$ cat src/rtl/bridge_pkg.sv
// Shared definitions for the AHB2AHB bridge controllers: state encoding,
// packet/response field offsets and counter sizing.
package bridge_pkg;

  typedef enum logic [1:0] {
    StWake  = 2'd0,
    StRun   = 2'd1,
    StDrain = 2'd2,
    StSleep = 2'd3
  } state_e;

  // Request packet layout: {rd0_wr1, valid, addr, wr_data}
  function automatic int unsigned pkt_rdwr_bit(int unsigned aw, int unsigned dw);
    return aw + dw + 1;
  endfunction

  function automatic int unsigned pkt_valid_bit(int unsigned aw, int unsigned dw);
    return aw + dw;
  endfunction

  function automatic int unsigned pkt_addr_lsb(int unsigned dw);
    return dw;
  endfunction

  // Response packet layout: {err, data}
  function automatic int unsigned rsp_err_bit(int unsigned dw);
    return dw;
  endfunction

  // Bits needed to hold values 0..max
  function automatic int unsigned cnt_width(int unsigned max);
    return (max < 1) ? 1 : $clog2(max + 1);
  endfunction

endpackage

$ cat src/rtl/bridge_outstanding_ctr.sv
// Saturating up/down counter of transactions in flight, with clear and an
// underflow flag raised when a decrement is requested at zero.
module bridge_outstanding_ctr #(
  parameter int unsigned MaxCount = 4,
  parameter int unsigned Width    = 3
) (
  input  logic             clk_i,
  input  logic             rst_ni,
  input  logic             inc_i,
  input  logic             dec_i,
  input  logic             clr_i,
  output logic [Width-1:0] cnt_o,
  output logic             underflow_o
);

  logic [Width-1:0] cnt_q, cnt_d;

  assign underflow_o = dec_i && (cnt_q == '0);
  assign cnt_o       = cnt_q;

  // An underflowing decrement is ignored, so a same-cycle increment still counts.
  always_comb begin
    cnt_d = cnt_q;
    if (clr_i) begin
      cnt_d = '0;
    end else if (inc_i && (!dec_i || underflow_o)) begin
      if (cnt_q != Width'(MaxCount)) cnt_d = cnt_q + 1'b1;
    end else if (dec_i && !inc_i && !underflow_o) begin
      cnt_d = cnt_q - 1'b1;
    end
  end

  always_ff @(posedge clk_i or negedge rst_ni) begin
    if (!rst_ni) cnt_q <= '0;
    else         cnt_q <= cnt_d;
  end

endmodule

$ cat src/rtl/bridge_src_ctrl.sv
// Source-domain bridge controller: pushes slave requests into the request FIFO,
// returns in-order read responses and sequences wake / drain / sleep.
module bridge_src_ctrl
  import bridge_pkg::*;
#(
  parameter int unsigned ADDR_WIDTH      = 32,
  parameter int unsigned DATA_WIDTH      = 32,
  parameter int unsigned MAX_OUTSTANDING = 4,
  parameter int unsigned DRAIN_TIMEOUT   = 256,
  parameter int unsigned WAKE_CYCLES     = 2,
  localparam int unsigned PKT_WIDTH      = ADDR_WIDTH + DATA_WIDTH + 2
) (
  input  logic                  i_clk_src,
  input  logic                  i_rstn_src,
  input  logic                  i_src_sleep_req,
  input  logic                  i_sink_sleep_status,
  input  logic                  i_valid,
  input  logic                  i_rd0_wr1,
  input  logic [ADDR_WIDTH-1:0] i_addr,
  input  logic [DATA_WIDTH-1:0] i_wr_data,
  output logic                  o_ready,
  output logic [DATA_WIDTH-1:0] o_rd_data,
  output logic                  o_rd_valid,
  output logic                  o_rd_err,
  input  logic                  i_req_fifo_full,
  input  logic                  i_req_fifo_empty,
  output logic                  o_req_fifo_wr_en,
  output logic [PKT_WIDTH-1:0]  o_packet,
  input  logic                  i_rsp_fifo_empty,
  input  logic [DATA_WIDTH:0]   i_rsp_packet,
  output logic                  o_rsp_fifo_rd_en,
  output logic [3:0]            o_outstanding,
  output logic                  o_src_sleep_ack,
  output logic                  o_source_sleep_status,
  output logic                  o_sink_rstn,
  output logic                  o_drain_timeout,
  output logic                  o_proto_err
);

  localparam int unsigned CntW     = cnt_width(MAX_OUTSTANDING);
  localparam int unsigned WakeW    = cnt_width(WAKE_CYCLES);
  localparam int unsigned DrainW   = cnt_width(DRAIN_TIMEOUT);
  localparam int unsigned RdwrBit  = pkt_rdwr_bit(ADDR_WIDTH, DATA_WIDTH);
  localparam int unsigned ValidBit = pkt_valid_bit(ADDR_WIDTH, DATA_WIDTH);
  localparam int unsigned AddrLsb  = pkt_addr_lsb(DATA_WIDTH);
  localparam int unsigned ErrBit   = rsp_err_bit(DATA_WIDTH);

  state_e              state_q, state_d;
  logic [WakeW-1:0]    wake_cnt_q, wake_cnt_d;
  logic [DrainW-1:0]   drain_cnt_q, drain_cnt_d;
  logic [CntW-1:0]     out_cnt;
  logic                sleep_cond, rd_accept, pop, underflow, drain_tmo, rsp_take;
  logic [DATA_WIDTH-1:0] rd_data_q, rd_data_d;
  logic                rd_err_q, rd_err_d, rd_valid_q, rd_valid_d;
  logic                proto_q, proto_d, tmo_q, tmo_d, ack_q, ack_d, sink_rstn_q, sink_rstn_d;

  assign sleep_cond = i_src_sleep_req | i_sink_sleep_status;

  assign o_ready = (state_q == StRun) && !i_req_fifo_full && !sleep_cond &&
                   ((out_cnt < CntW'(MAX_OUTSTANDING)) || i_rd0_wr1);
  assign o_req_fifo_wr_en = i_valid && o_ready;
  assign rd_accept        = o_req_fifo_wr_en && !i_rd0_wr1;

  always_comb begin
    o_packet                          = '0;
    o_packet[RdwrBit]                 = i_rd0_wr1;
    o_packet[ValidBit]                = 1'b1;
    o_packet[AddrLsb +: ADDR_WIDTH]   = i_addr;
    o_packet[DATA_WIDTH-1:0]          = i_wr_data;
  end

  assign pop              = ((state_q == StRun) || (state_q == StDrain)) && !i_rsp_fifo_empty;
  assign o_rsp_fifo_rd_en = pop;
  // A response with nothing outstanding is a protocol violation and is dropped.
  assign rsp_take         = pop && !underflow;

  bridge_outstanding_ctr #(
    .MaxCount (MAX_OUTSTANDING),
    .Width    (CntW)
  ) u_out_ctr (
    .clk_i       (i_clk_src),
    .rst_ni      (i_rstn_src),
    .inc_i       (rd_accept),
    .dec_i       (pop),
    .clr_i       (drain_tmo),
    .cnt_o       (out_cnt),
    .underflow_o (underflow)
  );

  assign o_outstanding = 4'(out_cnt);

  always_comb begin
    state_d     = state_q;
    wake_cnt_d  = '0;
    drain_cnt_d = '0;
    drain_tmo   = 1'b0;
    unique case (state_q)
      StWake: begin
        wake_cnt_d = wake_cnt_q + 1'b1;
        if (wake_cnt_q == WakeW'(WAKE_CYCLES - 1)) state_d = sleep_cond ? StSleep : StRun;
      end
      StRun: begin
        if (sleep_cond) state_d = StDrain;
      end
      StDrain: begin
        drain_cnt_d = drain_cnt_q + 1'b1;
        if ((out_cnt == '0) && i_req_fifo_empty && i_rsp_fifo_empty) begin
          state_d = StSleep;
        end else if ((DRAIN_TIMEOUT != 0) && (drain_cnt_q == DrainW'(DRAIN_TIMEOUT - 1))) begin
          drain_tmo = 1'b1;
          state_d   = StSleep;
        end
      end
      StSleep: begin
        if (!sleep_cond) state_d = StWake;
      end
      default: state_d = StWake;
    endcase
  end

  always_comb begin
    rd_data_d   = rsp_take ? i_rsp_packet[DATA_WIDTH-1:0] : rd_data_q;
    rd_err_d    = rsp_take ? i_rsp_packet[ErrBit] : rd_err_q;
    rd_valid_d  = rsp_take;
    proto_d     = proto_q | (pop && underflow);
    tmo_d       = tmo_q | drain_tmo;
    // Ack and sink reset follow the state being entered so they change with it.
    ack_d       = (state_d == StSleep) && i_src_sleep_req;
    sink_rstn_d = (state_d == StSleep) ? !i_sink_sleep_status : 1'b1;
  end

  always_ff @(posedge i_clk_src or negedge i_rstn_src) begin
    if (!i_rstn_src) begin
      state_q     <= StWake;
      wake_cnt_q  <= '0;
      drain_cnt_q <= '0;
      rd_data_q   <= '0;
      rd_err_q    <= 1'b0;
      rd_valid_q  <= 1'b0;
      proto_q     <= 1'b0;
      tmo_q       <= 1'b0;
      ack_q       <= 1'b0;
      sink_rstn_q <= 1'b0;
    end else begin
      state_q     <= state_d;
      wake_cnt_q  <= wake_cnt_d;
      drain_cnt_q <= drain_cnt_d;
      rd_data_q   <= rd_data_d;
      rd_err_q    <= rd_err_d;
      rd_valid_q  <= rd_valid_d;
      proto_q     <= proto_d;
      tmo_q       <= tmo_d;
      ack_q       <= ack_d;
      sink_rstn_q <= sink_rstn_d;
    end
  end

  assign o_rd_data             = rd_data_q;
  assign o_rd_err              = rd_err_q;
  assign o_rd_valid            = rd_valid_q;
  assign o_proto_err           = proto_q;
  assign o_drain_timeout       = tmo_q;
  assign o_src_sleep_ack       = ack_q;
  assign o_sink_rstn           = sink_rstn_q;
  assign o_source_sleep_status = (state_q == StSleep);

endmodule

$ cat config.mk
export PLATFORM = ihp-sg13g2
export DESIGN_NAME = bridge_src_ctrl
export DESIGN_NICKNAME = d
export VERILOG_FILES = /design/src/rtl/bridge_pkg.sv /design/src/rtl/bridge_outstanding_ctr.sv /design/src/rtl/bridge_src_ctrl.sv
export SDC_FILE = /design/constraint.sdc
export NUM_CORES = 1
export LEC_CHECK = 0
export BUFFER_PORTS_ARGS = -buffer_cell sg13g2_buf_2
export CORE_ASPECT_RATIO = 0.5
export CORE_MARGIN = 20
export CORE_UTILIZATION = 38
export CTS_CLUSTER_SIZE = 6
export DETAILED_ROUTE_END_ITERATION = 12
export GPL_ROUTABILITY_DRIVEN = 0
export MAX_ROUTING_LAYER = Metal4
export PLACE_DENSITY = 0.75
export SETUP_SLACK_MARGIN = 0.15
export SYNTH_ARGS = -nofsm -noshare
export SYNTH_HDL_FRONTEND = slang
export SYNTH_SLANG_ARGS = --single-unit
$ cat constraint.sdc
create_clock -name i_clk_src -period 1 [get_ports i_clk_src]
set_input_delay 0.2 -clock i_clk_src [delete_from_list [all_inputs] [get_ports i_clk_src]]
set_output_delay 0.2 -clock i_clk_src [all_outputs]
set_load 0.03 [all_outputs]
==> results of run 1 <==
## sequential cells by signal, indices dropped and copies added (netlist names)
name             cells
o_rd_data           32
drain_cnt_q          9
u_out_ctr.cnt_o      3
state_q              2
wake_cnt_q           2
o_drain_timeout      1
o_proto_err          1
o_rd_err             1
o_rd_valid           1
o_sink_rstn          1
o_src_sleep_ack      1
## per-layer routing
layer	share of wire (%)	vias up
Metal2	48	811
Metal3	35	129
Metal4	18	0
Metal5	0	-
Metal1	-	916
## synth_stat cells (2+ instances only)
| cell type | number | area share [%] |
|---|---|---|
| buf_1 | 68 | 11 |
| dfrbpq_1 | 54 | 57 |
| mux2_1 | 35 | 14 |
| nor2_1 | 16 | 2.5 |
| xnor2_1 | 7 | 2.2 |
| and2_1 | 4 | 0.79 |
| inv_1 | 4 | 0.47 |
| nand2_1 | 4 | 0.63 |
| nand2b_1 | 4 | 0.79 |
| nor2b_1 | 4 | 0.79 |
| nor3_1 | 4 | 0.79 |
| xor2_1 | 4 | 1.3 |
| buf_8 | 3 | 1.5 |
| nand3_1 | 3 | 0.59 |
| o21ai_1 | 3 | 0.59 |
| a21oi_1 | 2 | 0.39 |
| a221oi_1 | 2 | 0.63 |
| nand4_1 | 2 | 0.47 |
| or2_1 | 2 | 0.39 |
## final cells by class
| type | instances | area [um^2] |
|---|---|---|
| Inverter | 4 | 29.0 |
| Multi-Input combinational cell | 104 | 1430 |
| Timing Repair Buffer | 140 | 1580 |
| Clock inverter | 2 | 10.9 |
| Sequential cell | 54 | 2660 |
| Tie cell | 2 | 14.5 |
| Fill cell | 575 | 5200 |
| Clock buffer | 14 | 249 |
## power breakdown
part / internal, mW / total, mW / switching (mW)
Clock: 0.725 / 1.25 / 0.523
Sequential: 4.09 / 4.36 / 0.265
Combinational: 1.73 / 3.35 / 1.62
## what timing repair did
action / in CTS / in global routing
setup endpoints to repair: 51 / 58
setup buffers: 16 / 4
pin swaps: 10 / 5
gates resized for setup: 37 / 16
## critical path: stages, from the launching register on
cell	delay, ns
dfrbpq_2	0.20
buf_8	0.08
nor2b_2	0.08
nor4_2	0.17
and2_1	0.14
buf_8	0.09
## through the flow
step	TNS [ns]	hold WS [ns]	utilization, %	area (um^2)
floorplan	-4.95	0.251	-	4650
global placement	-0.453	0.262	46.5	5200
detailed placement	-0.944	0.276	46.5	5200
CTS	-2.45	0.206	52.2	5830
global route	-4.93	0.198	53.5	5970
finish	-2.08	0.214	53.5	5970
## worst max path at each step
| stage | to | slack (ns) | depth (start not counted) |
|---|---|---|---|
| 5_1_grt | o_req_fifo_wr_en | -0.16 | 5 |
| 2_1_floorplan | o_rd_data[10] | -0.16 | 6 |
| 4_1_cts | o_req_fifo_wr_en | -0.1 | 5 |
| 3_3_place_gp | u_out_ctr.cnt_o[1] | -0.07 | 6 |
| 6_report | o_req_fifo_wr_en | -0.13 | 5 |
| 3_5_place_dp | u_out_ctr.cnt_o[1] | -0.15 | 6 |
## logic make-up after synthesis
group,count (synthesis)
multiplexers,36
other,2
AND/OR/NAND/NOR,48
XOR/XNOR,11
flip-flops,54
buffers and inverters,76
AO/OA/AOI/OAI,9
==> run metrics, run 1 <==
Total GRT Usage=9.51%; reg2reg start=state_q[1]; overflow left after global routing=0; Place WS=-0.151 ns; complex-gate fraction of the synthesized area=2.20%; #FFs+latches synth=54; first-pass GRT wire length=17.2 mm; HP Start=i_rsp_packet[28]; core area=roughly 11000 um^2; Setup crit start kind=flop; CTS Buffer Depth=2; share of cells above drive strength 1=a little under half; Area growth syn-to-layout=29.5%; die area=about 23000 um^2; tap cell count=0; max-fanout violation count=0; I/O Pins=218; Leak=around 380 nW; die height=118 um; mux cell area share after synthesis=14.2%; GR peak layer=Metal2; clock sink total=54; WS Path Type=flop to primary output; Synth cell types=30; crit path capture type=primary output; via count=1856; crit path time final=between 1 and 1.5 ns; unrepaired setup endpoints after global routing=yes; first drt pass iteration count=4; H-tree depth=3; Clock Root Buffer=buf_8; Worst Tran Pin Value=0.234 ns; CP arrival=0.93 ns; Port Buf Inserts=87; synth warn=1; simple-gate portion of the synthesized area=a little under a tenth; total routed wirelength=12.1 mm; final worst-path cycle share=113%; Hold Crit Class=input port to flop; initial antenna violation count=0; DRT Metal2 WL=5.75 mm; cts bufs inserted=9; n_diodes=0; setup ws final=-0.130 ns; syn nets=~340; vias in the first global route=roughly 2000; GR Util Metal3=8.78%; critical path data required time=around 0.8 ns; Most used DFF post-synth=dfrbpq_1; DRC viols=0; Synth Area per Inst=approximately 20 um^2; Final Non-Filler Cells=320; routed len/inst=37.7 um; largest net degree at the start of global routing=9; CTS Hold Bufs=0; XOR/XNOR Fraction of Synth Area=3.46%; most frequent cells in the layout=buf_2 (93), dfrbpq_1 (47), mux2_1 (35); final hold violation count=0; Setup Viol. Count Final=39; Max-slew headroom=90.7%; most common cell after layout, fill and taps aside=buf_2; WL Metal4=2.13 mm; Routed Antenna Nets=0; hold endpoint=o_rd_data[28]; status=complete, but fails checks; Final nets=421; worst hold path cell count=2; Seq/Total Area, Yosys=57.4%; Crit Reg-Reg Endpoint=o_rd_data[20]; Worst setup startpoint=u_out_ctr.cnt_o[2]; WL Metal3=~4.2 mm; Slew Viols, Final=0; vias per cell=5.80; Max Freq=~0.89 GHz; Max VDD drop=0.0129 V; CTS tree=built; failing checks=setup timing; reg-to-reg setup timing slack=-0.07 ns; critical path fanouts, max=5; Worst Clk Skew=around 0.0038 ns; Clk pin slew, worst setup/hold paths=0.03 ns; Core Rows=19; drt initial violations=47; main combinational cell family by area after synthesis=multiplexers; routing usage on Metal2=14.4%; HPWL after DPL=just over 9 mm; Initial Utilization=41.3%; clock latency on the worst-skew pair=0.17 ns; dpl cells=between 200 and 300; Die Width=196 um; Max-Cap Viols=0; Mapped Area=~4600 um^2; Metal4 GRT Util=5.55%; Tot Pwr=8.96 mW; Mapped Cells=236; pwr dens=1500 nW/um^2; reg2reg path depth=7
Power figures use the tool's default switching activity.
==> run 2: changes to the inputs <==
Settings changed: CORE_UTILIZATION 38 to 42, MAX_ROUTING_LAYER Metal4 to not set, PLACE_DENSITY 0.75 to 0.79.
Clock period 1 ns to 1.16 ns, I/O delays scaled along.
==> run 2 against run 1 <==
Critical path type unchanged. Utilization increased by 4.9 points. Clock-buffer cell count unchanged. The run now ends clean. Power shrank 16%.
==> run metrics, run 2 (synthesis results as in run 1) <==
vias per cell=5.85; Area growth syn-to-layout=27.3%; max reg flops=32; cells along the critical path=buf_1 -> nand2b_2 -> a21oi_2 -> buf_2 -> buf_8 -> buf_8; Worst setup startpoint=state_q[0]; max-fanout violation count=0; dpl cells=275; Setup Viol. Count Final=0; first drt pass iteration count=4; Port Buf Inserts=87; Max-Cap Viols=0; largest net degree at the start of global routing=9; reg-to-reg setup timing slack=approximately 0.028 ns; first-pass GRT wire length=14.5 mm; die area=approximately 21000 um^2; Final nets=419; HPWL after DPL=around 7.9 mm; WL Metal3=about 3.6 mm; total routed wirelength=10.2 mm; Core Rows=18; Total GRT Usage=6.05%; Tot Pwr=approximately 7.5 mW; crit path time final=~1.1 ns; Clock Root Buffer=buf_8; pwr dens=1280 nW/um^2; via count=1860; final hold violation count=0; final worst-path cycle share=97.6%; drt initial violations=97; Crit-path slowest cell=dfrbpq_2; share of cells above drive strength 1=between 40% and 50%; CP top delay family=buffers and inverters; max layer used=Metal4; Leak=312 nW; Final Non-Filler Cells=318; routed len/inst=32.1 um; DRT Metal2 WL=approximately 5.9 mm; die height=114 um; Max-slew headroom=90.7%; Hold Crit Class=input port to flop; Worst Tran Pin Value=0.234 ns; I/O Pins=218; worst hold path cell count=2; clock latency on the worst-skew pair=0.17 ns; critical path data required time=between 0.9 and 1 ns; setup TNS=0 ns; Initial Utilization=45.8%; overflow left after global routing=0; Place WS=0.0139 ns; n_diodes=0; Max Freq=0.884 GHz; reg2reg path depth=8; Worst Clk Skew=roughly 0.0043 ns; H-tree depth=3; setup ws final=0.0282 ns; initial antenna violation count=0; most common cell after layout, fill and taps aside=buf_2; hold endpoint=o_rd_data[1]; HP Start=i_rsp_packet[1]; most used cell, CP=buf_8; Setup crit start kind=flop; CTS tree=built; reg2reg start=state_q[0]; DRC viols=0; Die Width=about 190 um; critical path fanouts, max=6; Critical Path Max Stage Delay=0.19 ns; WL Metal4=732 um; core area=10100 um^2; unrepaired setup endpoints after global routing=yes; WP buf/inv=4; Clk pin slew, worst setup/hold paths=0.03 ns; crit path capture type=primary output; clock sink total=54; most frequent cells in the layout=buf_2 (93), dfrbpq_1 (46), buf_1 (36); Max VDD drop=0.00788 V; WS Path Type=flop to primary output; tap cell count=0; Crit Reg-Reg Endpoint=u_out_ctr.cnt_o[0]; CTS Hold Bufs=0; status=completed; Routed Antenna Nets=0; CTS Buffer Depth=2; cts bufs inserted=9; CP arrival=0.90 ns; Slew Viols, Final=0; vias in the first global route=1966
run 2: cell types whose count changed in the layout (fill, tap and decap cells not counted), moves of 2 or more:
cell / previous run / this run
nor2_1: 8 / 15
nor2_2: 8 / 1
buf_1: 32 / 36
buf_4: 4 / 0
buf_8: 20 / 18
run 2: worst max-delay path by stage:
stage                     depth (start not counted)  slack (ns)                 end
after global placement                            6        0.04  u_out_ctr.cnt_o[1]
after detailed placement                          6        0.01  u_out_ctr.cnt_o[1]
after global routing                              6       -0.02    o_rsp_fifo_rd_en
after CTS                                         6        0.03    o_rsp_fifo_rd_en
final                                             6        0.03    o_rsp_fifo_rd_en
after floorplan                                   6       0.005       o_rd_data[10]
run 2: final cells by class:
cell class,count,area (um^2)
fillers,514,4190
clock inverters,2,10.9
tie cells,2,14.5
inverters,4,23.6
flip-flops and latches,54,2660
clock buffers,14,249
repair buffers,138,1510
multi-input cells,104,1400
run 2: where the power goes:
| group | internal [mW] | switching [mW] | total [mW] |
|---|---|---|---|
| clock network | 0.625 | 0.439 | 1.06 |
| logic | 1.34 | 1.36 | 2.70 |
| registers | 3.53 | 0.234 | 3.76 |
run 2: timing repair:
action                     CTS  global route
gates cloned                 0             0
setup buffers               15            12
resized for setup           32            16
pin swaps                   10            11
setup endpoints to repair   40            50
run 2: layer usage:
layer | track usage, % | up-vias
Metal5 | 0 | -
Metal3 | 7.60 | 104
Metal1 | - | 920
Metal4 | 2.00 | 0
Metal2 | 16.2 | 836
run 2: stage by stage:
stage          hold WS (ns)  area (um^2)  utilization [%]
6_report              0.249         5870             58.3
5_1_grt               0.238         5870             58.3
4_1_cts               0.240         5690             56.6
3_5_place_dp          0.274         5060             50.3
3_3_place_gp          0.266         5060             50.3
2_1_floorplan         0.251         4640                -
==> run 3: changes to the inputs <==
--- a/config.mk
+++ b/config.mk
@@ -14,5 +14,7 @@
 export GPL_ROUTABILITY_DRIVEN = 0
 export PLACE_DENSITY = 0.79
+export REMOVE_ABC_BUFFERS = 1
 export SETUP_SLACK_MARGIN = 0.15
+export SKIP_CTS_REPAIR_TIMING = 1
 export SYNTH_ARGS = -nofsm -noshare
 export SYNTH_HDL_FRONTEND = slang
==> constraint.sdc (replaced) <==
create_clock -name i_clk_src -period 1.16 [get_ports i_clk_src]
set_input_delay 0.058 -clock i_clk_src [delete_from_list [all_inputs] [get_ports i_clk_src]]
set_output_delay 0.058 -clock i_clk_src [all_outputs]
set_load 0.03 [all_outputs]
==> run 3 against run 2 <==
Global-route usage grew 2.2 points. Via count grew 1.4%. Wire length grew 37%. Fmax grew 3.7%. Register-to-register slack gained 0.04 ns. Combinational power shrank 4%. Flip-flop and latch count is the same. Clock power shrank 6%. Critical path type is now flop to flop. Largest cell class unchanged.
==> run metrics, run 3 (synthesis results as in run 1) <==
Design Area, Final=about 5600 um^2; Max Freq=0.916 GHz; Max-Cap Viols=0; Setup Viol. Count Final=0; Hold Crit Class=input port to flop; first drt pass iteration count=4; tap cell count=0; Internal=~5.4 mW; Final nets=slightly above 400; largest net degree at the start of global routing=9; crit path time final=1.09 ns; total routed wirelength=around 14 mm; Tot Pwr=7.37 mW; Net Sw Frac=27.3%; critical path fanouts, max=5; reg2reg path depth=6; vias in the first global route=~2000; final cell utilization of the core=55.7%; clock latency on the worst-skew pair=0.17 ns; Core Rows=18; fillcell total=504; register area=2660 um^2; vias per cell=just over 6; worst hold path cell count=2; Total GRT Usage=8.21%; WP buf/inv=2; most frequent cells in the layout=buf_2 (92), dfrbpq_1 (45), mux2_1 (35); final worst-path cycle share=94.1%; max reg flops=32; Crit path depth=6; Slew Viols, Final=0; share of cells above drive strength 1=43.6%; Clock Root Buffer=buf_8; dpl cells=274; CP top delay family=simple AND/OR/NAND/NOR gates; cts bufs inserted=9; NetSw=about 2 mW; Place WS=-0.0228 ns; drt initial violations=82; unrepaired setup endpoints after global routing=yes; Critical Path Max Stage Delay=0.19 ns; Area after DPL=5040 um^2; HP Start=i_sink_sleep_status; Worst Tran Pin Value=about 0.22 ns; Port Buf Inserts=87; Die Width=188 um; routed len/inst=46.2 um; Clk pin slew, worst setup/hold paths=0.03 ns; H-tree depth=3; Max VDD drop=0.0111 V; first-pass GRT wire length=17.5 mm; Comb pwr share=34.9%; most common cell after layout, fill and taps aside=buf_2; setup ws final=0.0681 ns; via count=1886; DRT Metal2 WL=6.46 mm; multi-input logic area=1390 um^2; CP arrival=1.14 ns; I/O Pins=218; setup TNS=0 ns; reg2reg start=state_q[1]; Seq pwr share=between 50% and 60%; DRC viols=0; Crit-path slowest cell=dfrbpq_2; Worst Clk Skew=~0.0020 ns; initial antenna violation count=0; WL Metal3=5.76 mm; final hold violation count=0; die area=21500 um^2; WL Metal4=around 310 um; Leak=325 nW; die height=between 100 and 150 um; Max-slew headroom=between 90% and 100%; overflow left after global routing=0; n_diodes=0; Setup crit start kind=flop; Routed Antenna Nets=0; Area growth syn-to-layout=21.6%; core area=10100 um^2; cells along the critical path=nand2b_2 -> a21oi_2 -> nor2b_2 -> buf_8 -> buf_16 -> mux2_1; Initial Utilization=45.8%; HPWL after DPL=11.3 mm; CTS Buffer Depth=2; Worst setup startpoint=state_q[1]; Final Non-Filler Cells=303; clock sink total=54; critical path data required time=1.21 ns; status=completed; max-fanout violation count=0; crit path capture type=flop; hold_ws=0.0647 ns; pwr dens=1320 nW/um^2; CTS tree=built; WS Path Type=flop to flop; Clk pwr share=13.6%
## run 3: changes by cell type in the layout (fill, tap and decap cells not counted), sizes merged
cell and change:
buf -15
## run 3: path summary, 6_finish.rpt
check / slack [ns] / endpoint
max: 0.07 / o_rd_data[27]
min in group asynchronous: 0.12 / drain_cnt_q[3]
min: 0.06 / o_sink_rstn
max in group asynchronous: 0.62 / o_rd_data[9]
min reg2reg: 0.28 / drain_cnt_q[0]
max reg2reg: 0.07 / o_rd_data[27]
## run 3: power groups by stage
stage                     Sequential, mW  Combinational (mW)  Clock (mW)
after floorplan                     4.34               0.866           0
after global placement              3.78                2.24           0
after detailed placement            3.80                2.28           0
after CTS                           3.78                2.29        1.02
after global routing                3.85                2.73        1.09
final                               3.80                2.58        1.00
## run 3: area by class of cell
type                    instances  share of cell area [%]
clock inverters                 2                   0.194
repair buffers                128                    23.1
clock buffers                   9                    3.79
multi-input cells             104                    24.8
flip-flops and latches         54                    47.5
inverters                       4                   0.388
tie cells                       2                   0.259
## run 3: layer usage
metal	vias up	part of all wire [%]	track usage, %
Metal2	894	46	16.7
Metal1	891	-	-
Metal5	-	10	3.27
Metal3	71	41	12.9
Metal4	30	2.2	0
